$ cat src/rtl/pixel_unpacker.sv
// AXI4-Stream receiver that unpacks 4 RGB888 pixels from every 3 32-bit words and
// emits one pixel per beat with x/y position, frame markers and sticky framing errors.
module pixel_unpacker #(
    parameter int X_SIZE = 640,
    parameter int Y_SIZE = 480
) (
    input  logic        aclk,
    input  logic        aresetn,
    input  logic [31:0] in_stream_tdata,
    input  logic [3:0]  in_stream_tkeep,
    input  logic        in_stream_tlast,
    input  logic        in_stream_tuser,
    input  logic        in_stream_tvalid,
    output logic        in_stream_tready,
    output logic [7:0]  pix_r,
    output logic [7:0]  pix_g,
    output logic [7:0]  pix_b,
    output logic        pix_valid,
    input  logic        pix_ready,
    output logic        pix_sof,
    output logic        pix_eol,
    output logic [9:0]  pix_x,
    output logic [8:0]  pix_y,
    input  logic        err_clr,
    output logic        sof_err,
    output logic        eol_err,
    output logic        keep_err,
    output logic [15:0] frame_count
);
    localparam int WPL  = 3 * X_SIZE / 4;
    localparam int WC_W = (WPL > 1) ? $clog2(WPL) : 1;
    localparam logic [WC_W-1:0] WC_END = WC_W'(WPL - 1);
    localparam logic [WC_W-1:0] WC_ONE = WC_W'(1);
    localparam logic [9:0]      X_END  = 10'(X_SIZE - 1);
    localparam logic [8:0]      Y_END  = 9'(Y_SIZE - 1);

    if ((X_SIZE % 4) != 0) begin : g_xsize_check
        $error("pixel_unpacker: X_SIZE must be a multiple of 4");
    end

    typedef enum logic [0:0] {ST_SYNC = 1'b0, ST_RUN = 1'b1} state_t;

    state_t          state_q, state_d;
    logic [1:0]      phase_q, phase_d;
    logic [23:0]     res_q, res_d;
    logic [9:0]      x_q, x_d;
    logic [8:0]      y_q, y_d;
    logic [WC_W-1:0] wc_q, wc_d;
    logic [23:0]     pix_q, pix_d;
    logic            pix_valid_q, pix_valid_d;
    logic            sof_q, sof_d, eol_q, eol_d;
    logic [9:0]      px_q, px_d;
    logic [8:0]      py_q, py_d;
    logic            sof_err_q, sof_err_d, eol_err_q, eol_err_d, keep_err_q, keep_err_d;
    logic [15:0]     frame_q, frame_d;

    logic            load_s, tready_s, accept_s, emit_s, early_s;
    logic [1:0]      wphase_s;
    logic [WC_W-1:0] wc_s;
    logic [9:0]      ex_s;
    logic [8:0]      ey_s;
    logic [23:0]     emit_pix_s;

    // Next-state: word unpacking, position tracking and error detection
    always_comb begin
        load_s      = !pix_valid_q || pix_ready;
        tready_s    = aresetn && ((state_q == ST_SYNC) || (load_s && (phase_q != 2'd3)));
        accept_s    = in_stream_tvalid && tready_s;
        state_d     = state_q;
        phase_d     = phase_q;
        res_d       = res_q;
        x_d         = x_q;
        y_d         = y_q;
        wc_d        = wc_q;
        pix_d       = pix_q;
        pix_valid_d = pix_valid_q;
        sof_d       = sof_q;
        eol_d       = eol_q;
        px_d        = px_q;
        py_d        = py_q;
        frame_d     = frame_q;
        sof_err_d   = sof_err_q && !err_clr;
        eol_err_d   = eol_err_q && !err_clr;
        keep_err_d  = keep_err_q && !err_clr;
        emit_s      = 1'b0;
        early_s     = 1'b0;
        emit_pix_s  = 24'h0;
        wphase_s    = phase_q;
        wc_s        = wc_q;
        ex_s        = x_q;
        ey_s        = y_q;

        if (accept_s && (in_stream_tkeep != 4'hF)) begin
            keep_err_d = 1'b1;
        end else begin
            keep_err_d = keep_err_d;
        end

        if (accept_s && (in_stream_tuser || (state_q == ST_RUN))) begin
            // A tuser word always restarts the frame; it is only an error mid-group or mid-frame
            if (in_stream_tuser) begin
                if ((state_q == ST_RUN) && !((phase_q == 2'd0) && (x_q == 10'd0) && (y_q == 9'd0))) begin
                    sof_err_d = 1'b1;
                end else begin
                    sof_err_d = sof_err_d;
                end
                state_d  = ST_RUN;
                wphase_s = 2'd0;
                wc_s     = '0;
                ex_s     = 10'd0;
                ey_s     = 9'd0;
            end else begin
                state_d = state_q;
            end
            emit_s = 1'b1;
            case (wphase_s)
                2'd0: begin
                    emit_pix_s = in_stream_tdata[23:0];
                    res_d      = {16'h0, in_stream_tdata[31:24]};
                    phase_d    = 2'd1;
                end
                2'd1: begin
                    emit_pix_s = {in_stream_tdata[15:0], res_q[7:0]};
                    res_d      = {8'h0, in_stream_tdata[31:16]};
                    phase_d    = 2'd2;
                end
                2'd2: begin
                    emit_pix_s = {in_stream_tdata[7:0], res_q[15:0]};
                    res_d      = in_stream_tdata[31:8];
                    phase_d    = 2'd3;
                end
                default: begin
                    emit_pix_s = res_q;
                    res_d      = 24'h0;
                    phase_d    = 2'd0;
                end
            endcase
            early_s = in_stream_tlast && (wc_s != WC_END);
            if (early_s || (!in_stream_tlast && (wc_s == WC_END))) begin
                eol_err_d = 1'b1;
            end else begin
                eol_err_d = eol_err_d;
            end
            wc_d = (early_s || (wc_s == WC_END)) ? '0 : (wc_s + WC_ONE);
        end else if ((state_q == ST_RUN) && load_s && (phase_q == 2'd3)) begin
            emit_s     = 1'b1;
            emit_pix_s = res_q;
            phase_d    = 2'd0;
        end else begin
            emit_s = 1'b0;
        end

        if (emit_s) begin
            pix_d       = emit_pix_s;
            pix_valid_d = 1'b1;
            px_d        = ex_s;
            py_d        = ey_s;
            sof_d       = (ex_s == 10'd0) && (ey_s == 9'd0);
            eol_d       = (ex_s == X_END);
            // A short line drops the rest of its group and starts the next line
            if (early_s) begin
                x_d     = 10'd0;
                y_d     = (ey_s == Y_END) ? 9'd0 : (ey_s + 9'd1);
                phase_d = 2'd0;
                res_d   = 24'h0;
            end else if (ex_s == X_END) begin
                x_d = 10'd0;
                if (ey_s == Y_END) begin
                    y_d     = 9'd0;
                    frame_d = frame_q + 16'd1;
                end else begin
                    y_d = ey_s + 9'd1;
                end
            end else begin
                x_d = ex_s + 10'd1;
                y_d = ey_s;
            end
        end else if (load_s) begin
            pix_valid_d = 1'b0;
        end else begin
            pix_valid_d = pix_valid_q;
        end
    end

    // State, output register and sticky flag update with synchronous reset
    always_ff @(posedge aclk) begin
        if (!aresetn) begin
            state_q     <= ST_SYNC;
            phase_q     <= 2'd0;
            res_q       <= 24'h0;
            x_q         <= 10'd0;
            y_q         <= 9'd0;
            wc_q        <= '0;
            pix_q       <= 24'h0;
            pix_valid_q <= 1'b0;
            sof_q       <= 1'b0;
            eol_q       <= 1'b0;
            px_q        <= 10'd0;
            py_q        <= 9'd0;
            sof_err_q   <= 1'b0;
            eol_err_q   <= 1'b0;
            keep_err_q  <= 1'b0;
            frame_q     <= 16'd0;
        end else begin
            state_q     <= state_d;
            phase_q     <= phase_d;
            res_q       <= res_d;
            x_q         <= x_d;
            y_q         <= y_d;
            wc_q        <= wc_d;
            pix_q       <= pix_d;
            pix_valid_q <= pix_valid_d;
            sof_q       <= sof_d;
            eol_q       <= eol_d;
            px_q        <= px_d;
            py_q        <= py_d;
            sof_err_q   <= sof_err_d;
            eol_err_q   <= eol_err_d;
            keep_err_q  <= keep_err_d;
            frame_q     <= frame_d;
        end
    end

    assign in_stream_tready = tready_s;
    assign pix_r            = pix_q[23:16];
    assign pix_g            = pix_q[15:8];
    assign pix_b            = pix_q[7:0];
    assign pix_valid        = pix_valid_q;
    assign pix_sof          = sof_q;
    assign pix_eol          = eol_q;
    assign pix_x            = px_q;
    assign pix_y            = py_q;
    assign sof_err          = sof_err_q;
    assign eol_err          = eol_err_q;
    assign keep_err         = keep_err_q;
    assign frame_count      = frame_q;
endmodule
$ cat config.mk
export PLATFORM = asap7
export DESIGN_NAME = pixel_unpacker
export DESIGN_NICKNAME = d
export VERILOG_FILES = /design/src/rtl/pixel_unpacker.sv
export SDC_FILE = /design/constraint.sdc
export NUM_CORES = 1
export LEC_CHECK = 0
export CAP_MARGIN = 30
export CORE_AREA = 3 3 21.2 21.4
export CORNER = BC
export DETAILED_ROUTE_END_ITERATION = 8
export DIE_AREA = 0 0 24.2 24.4
export DONT_BUFFER_PORTS = 1
export PLACE_DENSITY = 0.43
export SYNTH_ARGS = -nofsm -noshare
export SYNTH_HDL_FRONTEND = slang
export SYNTH_SLANG_ARGS = --single-unit
$ cat constraint.sdc
# times in ps, capacitances in fF
create_clock -name aclk -period 560 [get_ports aclk]
set_clock_uncertainty 15 [all_clocks]
set_input_delay 28 -clock aclk [delete_from_list [all_inputs] [get_ports aclk]]
set_output_delay 28 -clock aclk [all_outputs]
set_load 1 [all_outputs]
==> flow_metrics.tcl, run 1 <==
set metrics [dict create \
    hold_path_class "input port to flip-flop" \
    drive_above_1_share_pct 40.9 \
    finalNetCount 950 \
    cts_resized 0 \
    port_buffers 0 \
    clock_sinks 120 \
    netlist_area_um2 97.8 \
    dr_wl_m4_um 293 \
    cts_tree "built" \
    postSynthCellCount 795 \
    die_w_um 24.2 \
    p_leak_nw 70.2 \
    htreeDepth 4 \
    min_period_ps 396 \
    globalRoute.totalOverflow 0 \
    status "finished, final reports clean" \
    grt_pass1_wl_mm 4.29 \
    required_ps 595 \
    drcViolationCount 0 \
    period_share_pct 70.7 \
    gp_routability_congestion 0.537 \
    critical_path_arrival_ps 431 \
    ir_drop_uv 2080 \
    yosysTopAreaCell "DFFHQNx1" \
    rsz0062_at_grt "no" \
    row_count 67 \
    slew_headroom_pct 50.8 \
    ys_warn_count 1 \
    hold_viol_final 0 \
    path_clk_slew_ps 13 \
    ys.flop_type "DFFHQNx1" \
    clock_path_buffers 2 \
    place.detailed.hpwl_mm 2.00 \
    area_growth_pct 16.6 \
    yosys.area.top_type_share_pct 35.8 \
    floorplan.die.height_um 24.4 \
    worst_slew_pin_slew_ps 157 \
    avgViaCountPerCell 7.45 \
    fillCellCount 1601 \
    drv_cap 0 \
    track_usage_pct 5.83 \
    fin_tns_setup_ps 0 \
    syn_area_per_cell_um2 0.123 \
    synth_cell_types 38 \
    final_util_pct 34.7 \
    die-area_um2 590 \
    path_class "flip-flop to flip-flop" \
    end_kind "flip-flop" \
    wire_per_inst_um 2.74 \
    syn-num-nets 838 \
    wl_mm 2.89 \
    power_per_cell_area_mw_per_mm2 7280 \
    core_um2 328 \
    fin_area_um2 114 \
    worst_setup_path_start_kind "flip-flop" \
    grt_max_degree 85 \
    setup_violations 0 \
    vias 7854 \
    fin_hold_ws_ps 2.21 \
    synthArstFlopShare_pct 0 \
    pin_count 109 \
    diodes 0 \
    dpl_cell_area_um2 97.4 \
    fmax_mhz 2530 \
    power.total_mw 0.830 \
    wl_m2_mm 1.12 \
    drtAntennaViolNets 0 \
    worstPathMaxFanout 55 \
    clkLatencyLatePin_ps 64 \
    cts-root-buf "BUFx4" \
    synth_seq_cells 120 \
    seq_area_frac_synth_pct 35.8 \
    synth_area_leaders "DFFHQNx1, INVx1, AND2x2" \
    first_pass_iters 4 \
    drv_slew 0 \
    initial_core_util_pct 29.8 \
    drt_iter0_markers 135 \
    wl_m3_mm 1.37 \
    grt_pass1_vias 7208 \
    cts_buffers 17 \
]
Yosys cell counts, types with 2 or more instances:
library cell and instances:
AND2x2 60, AND3x1 37, AND4x1 10, AND5x1 7
AO21x1 32, AO221x1 8, AO222x2 24, AO22x1 28
AO32x1 11, AOI211x1 3, AOI21x1 7, BUFx2 58
BUFx3 2, BUFx6f 2, DFFHQNx1 120, INVx1 132
NAND2x1 21, NOR2x1 31, NOR3x1 7, OA211x2 26
OA21x2 50, OA222x2 8, OAI21x1 15, OAI22x1 14
OR2x2 12, OR3x1 37, OR4x1 12, OR5x1 9
XNOR2x2 3
final cells by class:
cell class	instances	area [µm²]	share of cell area, %
well taps	134	3.91	3.43
clock inverters	4	0.292	0.256
flip-flops and latches	120	35.0	30.7
inverters	132	5.77	5.06
multi-input cells	481	52.3	45.9
clock buffers	28	5.10	4.48
repair buffers	155	11.6	10.2
layer usage:
metal | share of wire (%) | up-vias | track usage (%)
M7 | 0 | - | 0
M5 | 3.8 | 0 | 1.74
M6 | 0 | 0 | 0
M4 | 10 | 78 | 2.98
M3 | 47 | 404 | 11.4
M2 | 39 | 4327 | 12.3
M1 | - | 3045 | -
worst max-delay path, cell delays in order (launching register included):
cell	delay (ps)
DFFHQNx1	82
OR3x1	38
OR2x2	35
OA21x2	69
OR5x1	86
OA21x2	34
NOR3x1	10
cell families (layout without fill, tap and decap cells):
kind of cell              Yosys count  count (layout)  synth area share [%]
buffers and inverters             194             319                  10.7
and+or+nand+nor                   246             246                  23.5
xor gates and xnor gates            4               4                 0.671
DFF                               120             120                  35.8
AOI/OAI and AO/OA                 231             231                  29.4
metrics by stage:
stage          cells  setup slack [ps]
5_1_grt         1054               147
4_1_cts         1052               163
3_5_place_dp     871               167
6_report        1054               164
3_3_place_gp     871               174
2_1_floorplan    795               289
registers in the layout (all words and copies together), names as in the netlist, 2 cells and up:
register,count
x_q,10
y_q,9
wc_q,9
frame_count,16
phase_q,2
pix_y,9
pix_x,10
res_q,24
pix_q,24
layout by cell type, fill, tap and decap left out, types with 14 or more instances in the layout:
| master | instances |
|---|---|
| OAI21x1 | 15 |
| AND3x1 | 37 |
| AO22x1 | 28 |
| BUFx2 | 153 |
| AO222x2 | 24 |
| BUFx10 | 16 |
| NAND2x1 | 21 |
| AO21x1 | 32 |
| AND2x2 | 60 |
| OR3x1 | 37 |
| OAI22x1 | 14 |
| OA21x2 | 50 |
| OA211x2 | 26 |
| NOR2x1 | 31 |
| INVx1 | 132 |
| DFFHQNx1 | 120 |
worst paths after layout:
path | startpoint | to | slack (ps) | cells past startpoint
max | phase_q[1]$_SDFF_PN0_ | frame_count[8]$_SDFFE_PN0P_ | 164 | 6
min | in_stream_tdata[27] | res_q[19]$_SDFF_PN0_ | 2 | 5
max reg2reg | phase_q[1]$_SDFF_PN0_ | frame_count[8]$_SDFFE_PN0P_ | 164 | 6
min reg2reg | frame_count[10]$_SDFFE_PN0P_ | frame_count[10]$_SDFFE_PN0P_ | 29 | 1
timing repair:
item,4_1_cts,5_1_grt
endpoints found under the hold margin,109,4
setup buffers,0,0
hold buffers,149,1
report_power, final:
group	internal, mW	total (mW)	switching (mW)
combinational	0.0479	0.0969	0.0489
sequential	0.334	0.339	0.00510
clock	0.251	0.395	0.143
No activity file was read; power rests on OpenSTA's default activity.
==> run 2: changes to the inputs <==
Settings changed: ABC_AREA from default to 1, CORE_AREA 3 3 21.2 21.4 to 3 3 21.8 22, DIE_AREA 0 0 24.2 24.4 to 0 0 24.8 25.
Clock period 560 ps to 410 ps, I/O delays scaled along.
==> flow_metrics.tcl, run 2 <==
set metrics [dict create \
    die-area_um2 620 \
    synth_cell_types 34 \
    wire_per_inst_um 2.59 \
    place.detailed.hpwl_mm 2.09 \
    drv_slew 0 \
    drv_cap 0 \
    avgViaCountPerCell 7.02 \
    clkLatencyLatePin_ps 63 \
    status "finished, final reports clean" \
    wl_mm 3.05 \
    fillCellCount 1756 \
    core_um2 349 \
    rsz0062_at_grt "no" \
    drtAntennaViolNets 0 \
    fin_area_um2 124 \
    grt_max_degree 55 \
    synth_seq_cells 120 \
    ys_warn_count 1 \
    fin_tns_setup_ps 0 \
    cp_common_cell "NOR2x2" \
    gp_routability_congestion 0.545 \
    synth_area_leaders "DFFHQNx1, OA21x2, AO21x1" \
    worst_setup_path_start_kind "flip-flop" \
    synthArstFlopShare_pct 0 \
    cts_buffers 17 \
    critPathMaxStageDelay_ps 50 \
    synth_most_common_cell "INVx1" \
    dpl_cell_area_um2 106 \
    track_usage_pct 5.94 \
    slew_headroom_pct 44.2 \
    fmax_mhz 2660 \
    final_common_cell "BUFx2" \
    p_leak_nw 79.9 \
    die_w_um 24.8 \
    ir_drop_uv 3350 \
    required_ps 451 \
    pin_count 109 \
    vias 8260 \
    wl_m3_mm 1.31 \
    ys.flop_type "DFFHQNx1" \
    path_class "flip-flop to flip-flop" \
    crit_family "simple AND/OR/NAND/NOR gates" \
    hold_depth 3 \
    hold_path_class "input port to flip-flop" \
    crit_cells 12 \
    drt_iter0_markers 199 \
    fin_cells 1177 \
    syn_area_per_cell_um2 0.118 \
    dr_wl_m4_um 311 \
    row_count 69 \
    cts_tree "built" \
    grt_pass1_wl_mm 4.57 \
    grt_pass1_vias 7464 \
    placed_cells 982 \
    worstPathMaxFanout 19 \
    seq_area_frac_synth_pct 33.6 \
    layout_common_cells "BUFx2, INVx1, DFFHQNx1, AO21x1, NAND2x1" \
    drcViolationCount 0 \
    power_per_cell_area_mw_per_mm2 9990 \
    cts_resized 0 \
    critPathSlowestCell "NOR2x2" \
    yosysTopAreaCell "DFFHQNx1" \
    syn-num-nets 927 \
    period_share_pct 91.5 \
    rr_worst_depth 12 \
    clock_sinks 120 \
    worst_slew_pin_slew_ps 179 \
    diodes 0 \
    globalRoute.totalOverflow 0 \
    end_kind "flip-flop" \
    synth_common_cells "INVx1, DFFHQNx1, AO21x1" \
    critical_path_arrival_ps 416 \
    netlist_area_um2 104 \
    first_pass_iters 4 \
    min_period_ps 375 \
    initial_core_util_pct 29.9 \
    htreeDepth 4 \
    crit_buf_inv 1 \
    finalNetCount 1070 \
    port_buffers 0 \
    final_util_pct 35.5 \
    area_growth_pct 18.7 \
    crit_chain "INVx2 -> NAND2x1 -> NAND3x2 -> NOR2x2 -> NOR2x2 -> NAND2x2 -> NOR2x2 -> AND3x2 -> NAND2x2 -> NOR2x2 -> NAND2x1 -> AOI21x1" \
    clock_path_buffers 2 \
    postSynthCellCount 884 \
    wl_m2_mm 1.27 \
    drive_above_1_share_pct 37.0 \
    cts-root-buf "BUFx4" \
    path_clk_slew_ps 12 \
    hold_viol_final 0 \
    floorplan.die.height_um 25 \
    yosys.area.top_type_share_pct 33.6 \
    setup_violations 0 \
]
## run 2: routing by layer
layer | track usage (%) | vias up | part of all wire (%)
M3 | 10.5 | 415 | 43
M6 | 0 | 0 | 0
M7 | 0 | - | 0
M5 | 2.21 | 0 | 5.1
M2 | 13.4 | 4501 | 42
M1 | - | 3252 | -
M4 | 3.08 | 92 | 10
## run 2: cells by family after synthesis
family          Yosys count  share of synthesized area, %
compound gates          299                          31.2
simple gates            250                          22.4
buf+inv                 195                          9.77
flops                   120                          33.6
xor+xnor                 20                          3.08
## run 2: cell type report
class                      count  area (µm²)  area share, %
clock buffer                  25        5.89           4.76
multi-input combinational    569        59.1           47.7
tap                          138        4.02           3.25
clock inverter                 6       0.467          0.377
sequential                   120        35.0           28.3
timing repair buffer         177        13.1           10.6
inverter                     142        6.25           5.05
## run 2: worst reg2reg max path: stages, from the launching register on
cell and delay [ps]:
DFFHQNx1 48, INVx2 15, NAND2x1 22, NAND3x2 17
NOR2x2 41, NOR2x2 29, NAND2x2 21, NOR2x2 20
AND3x2 22, NAND2x2 34, NOR2x2 53, NAND2x1 23
AOI21x1 9
## run 2: repair_timing
| item | CTS | global route |
|---|---|---|
| endpoints found under the hold margin | 97 | 0 |
| hold buffers | 164 | 0 |
| setup buffers | 0 | 0 |
## run 2: report_power, final
group | switching, mW | leakage, nW | total [mW] | internal (mW)
Combinational | 0.0757 | 54.1 | 0.145 | 0.0696
Sequential | 0.00550 | 19.7 | 0.466 | 0.460
Clock | 0.206 | 6.09 | 0.626 | 0.420
## run 2: worst paths after layout
check	start	endpoint	slack (ps)
setup / recovery	state_q$_SDFFE_PN0P_	frame_count[10]$_SDFFE_PN0P_	35
hold / removal	aresetn	y_q[0]$_SDFFE_PN0P_	0.2
setup reg to reg	state_q$_SDFFE_PN0P_	frame_count[10]$_SDFFE_PN0P_	35
hold reg to reg	res_q[15]$_SDFF_PN0_	pix_q[15]$_SDFFE_PN0P_	31
## run 2: stage by stage
| stage | power (mW) | hold WS [ps] | setup slack [ps] |
|---|---|---|---|
| after global placement | 0.584 | 18.7 | 41.3 |
| after CTS | 1.25 | 0.178 | 38.1 |
| after detailed placement | 0.584 | 19.0 | 34.4 |
| after global routing | 1.27 | 0.243 | 19.5 |
| after floorplan | 0.576 | 15.5 | 103 |
| final | 1.24 | 0.195 | 34.7 |
==> run 3: changes to the inputs <==
Settings changed: CORE_AREA 3 3 21.8 22 to 3 3 20.2 23.8, DIE_AREA 0 0 24.8 25 to 0 0 23.2 26.8, GPL_TIMING_DRIVEN from default to 0, REMOVE_ABC_BUFFERS from default to 1.
==> flow_metrics.tcl, run 3 (synthesized netlist as in run 2, its figures left out) <==
set metrics [dict create \
    fmax_mhz 2520 \
    p_leak_nw 84.8 \
    globalRoute.totalOverflow 0 \
    fin_hold_ws_ps 2.85 \
    cts_tree "built" \
    clock_sinks 120 \
    drv_cap 0 \
    clkLatencyLatePin_ps 65 \
    drtAntennaViolNets 0 \
    wl_m2_mm 1.18 \
    hold_path_class "input port to flip-flop" \
    vias 8320 \
    htreeDepth 4 \
    regArea_um2 35.0 \
    avgViaCountPerCell 6.84 \
    finalNetCount 1095 \
    layout_common_cells "BUFx2, INVx1, DFFHQNx1, AO21x1, NAND2x1" \
    port_buffers 0 \
    place.detailed.hpwl_mm 2.00 \
    core_um2 352 \
    row_count 76 \
    cts-root-buf "BUFx4" \
    final_util_pct 36.4 \
    status "finished, final reports clean" \
    path_class "flip-flop to flip-flop" \
    drt_iter0_markers 157 \
    worst_slew_pin_slew_ps 186 \
    initial_core_util_pct 29.6 \
    power_per_cell_area_mw_per_mm2 10100 \
    hold_viol_final 0 \
    ir_drop_uv 3870 \
    setup_violations 0 \
    gp_routability_congestion 0.526 \
    track_usage_pct 5.88 \
    dr_wl_m4_um 294 \
    slew_headroom_pct 41.8 \
    wl_m3_mm 1.48 \
    die_w_um 23.2 \
    worstPathMaxFanout 52 \
    critical_path_arrival_ps 433 \
    wire_per_inst_um 2.51 \
    grt_max_degree 56 \
    wl_mm 3.06 \
    diodes 0 \
    power.total_mw 1.29 \
    die-area_um2 622 \
    floorplan.die.height_um 26.8 \
    cts_buffers 17 \
    min_period_ps 397 \
    worst_setup_path_start_kind "flip-flop" \
    fillCellCount 1790 \
    grt_pass1_vias 7811 \
    clock_path_buffers 2 \
    drive_above_1_share_pct 39.2 \
    pin_count 109 \
    area_growth_pct 23.1 \
    grt_pass1_wl_mm 4.53 \
    period_share_pct 96.9 \
    rsz0062_at_grt "no" \
    multiInputGateArea_um2 59.3 \
    path_clk_slew_ps 12 \
    first_pass_iters 3 \
    end_kind "flip-flop" \
    required_ps 446 \
    final_common_cell "BUFx2" \
    drv_slew 0 \
    drcViolationCount 0 \
]
## run 3: cell types whose count changed in the layout (fill, tap and decap cells not counted), moves of 4 or more
cell and change:
INVx6 +4, BUFx3 -4, INVx3 -4, BUFx2 +22
## run 3: routing by layer
layer / GRT usage [%] / part of all wire (%) / up-vias
M1: - / - / 3303
M2: 12.1 / 39 / 4596
M3: 11.8 / 48 / 351
M4: 2.85 / 9.6 / 70
M5: 1.88 / 3.5 / 0
M6: 0 / 0 / 0
M7: 0 / 0 / -
## run 3: cell type report
| class | count | area share (%) |
|---|---|---|
| Multi-Input combinational cell | 569 | 46.2 |
| Sequential cell | 120 | 27.3 |
| Timing Repair Buffer | 202 | 12.2 |
| Inverter | 142 | 5.13 |
| Clock buffer | 24 | 4.69 |
| Tap cell | 152 | 3.45 |
| Clock inverter | 8 | 1.04 |
## run 3: critical path, stage by stage (launching register included)
cell	delay, ps
DFFHQNx2	51
NOR2x1	16
AOI21x1	20
NAND3x2	22
AO21x2	29
BUFx16f	20
AND2x6	32
INVx4	36
AND2x2	36
NAND2x2	13
NOR2x2	10
BUFx6f	19
NAND2x1	10
AOI21x1	9
## run 3: worst paths after layout
check                           cells after the start                          end                  start  slack (ps)
worst max register to register                     13  frame_count[9]$_SDFFE_PN0P_  phase_q[1]$_SDFF_PN0_          13
worst max-delay path                               13  frame_count[9]$_SDFFE_PN0P_  phase_q[1]$_SDFF_PN0_          13
worst min-delay path                                4          res_q[1]$_SDFF_PN0_                aresetn           3
worst min register to register                      2         pix_eol$_SDFFE_PN0P_   pix_eol$_SDFFE_PN0P_          31
## run 3: timing repair
item                                    in CTS  in global routing
endpoints found under the setup margin      95                 49
endpoints found under the hold margin      100                  1
gates resized for setup                     12                  3
setup buffers                                9                  3
pin swaps                                    1                  0
hold buffers                               186                  1
## run 3: per-stage QoR
stage / cells / area (µm²) / setup TNS (ps) / setup slack (ps)
after global routing: 1217 / 128 / 0 / 13.6
after global placement: 983 / 105 / -40525 / -492
final: 1217 / 128 / 0 / 12.9
after CTS: 1213 / 128 / 0 / 11.1
after floorplan: 831 / 100 / -18304 / -277
after detailed placement: 986 / 106 / -13221 / -281
## run 3: power breakdown
group          leakage, nW  internal, mW  switching [mW]
logic                 58.3        0.0714          0.0758
clock network         6.71         0.443           0.236
registers             19.8         0.460         0.00548
total                 84.8         0.974           0.317
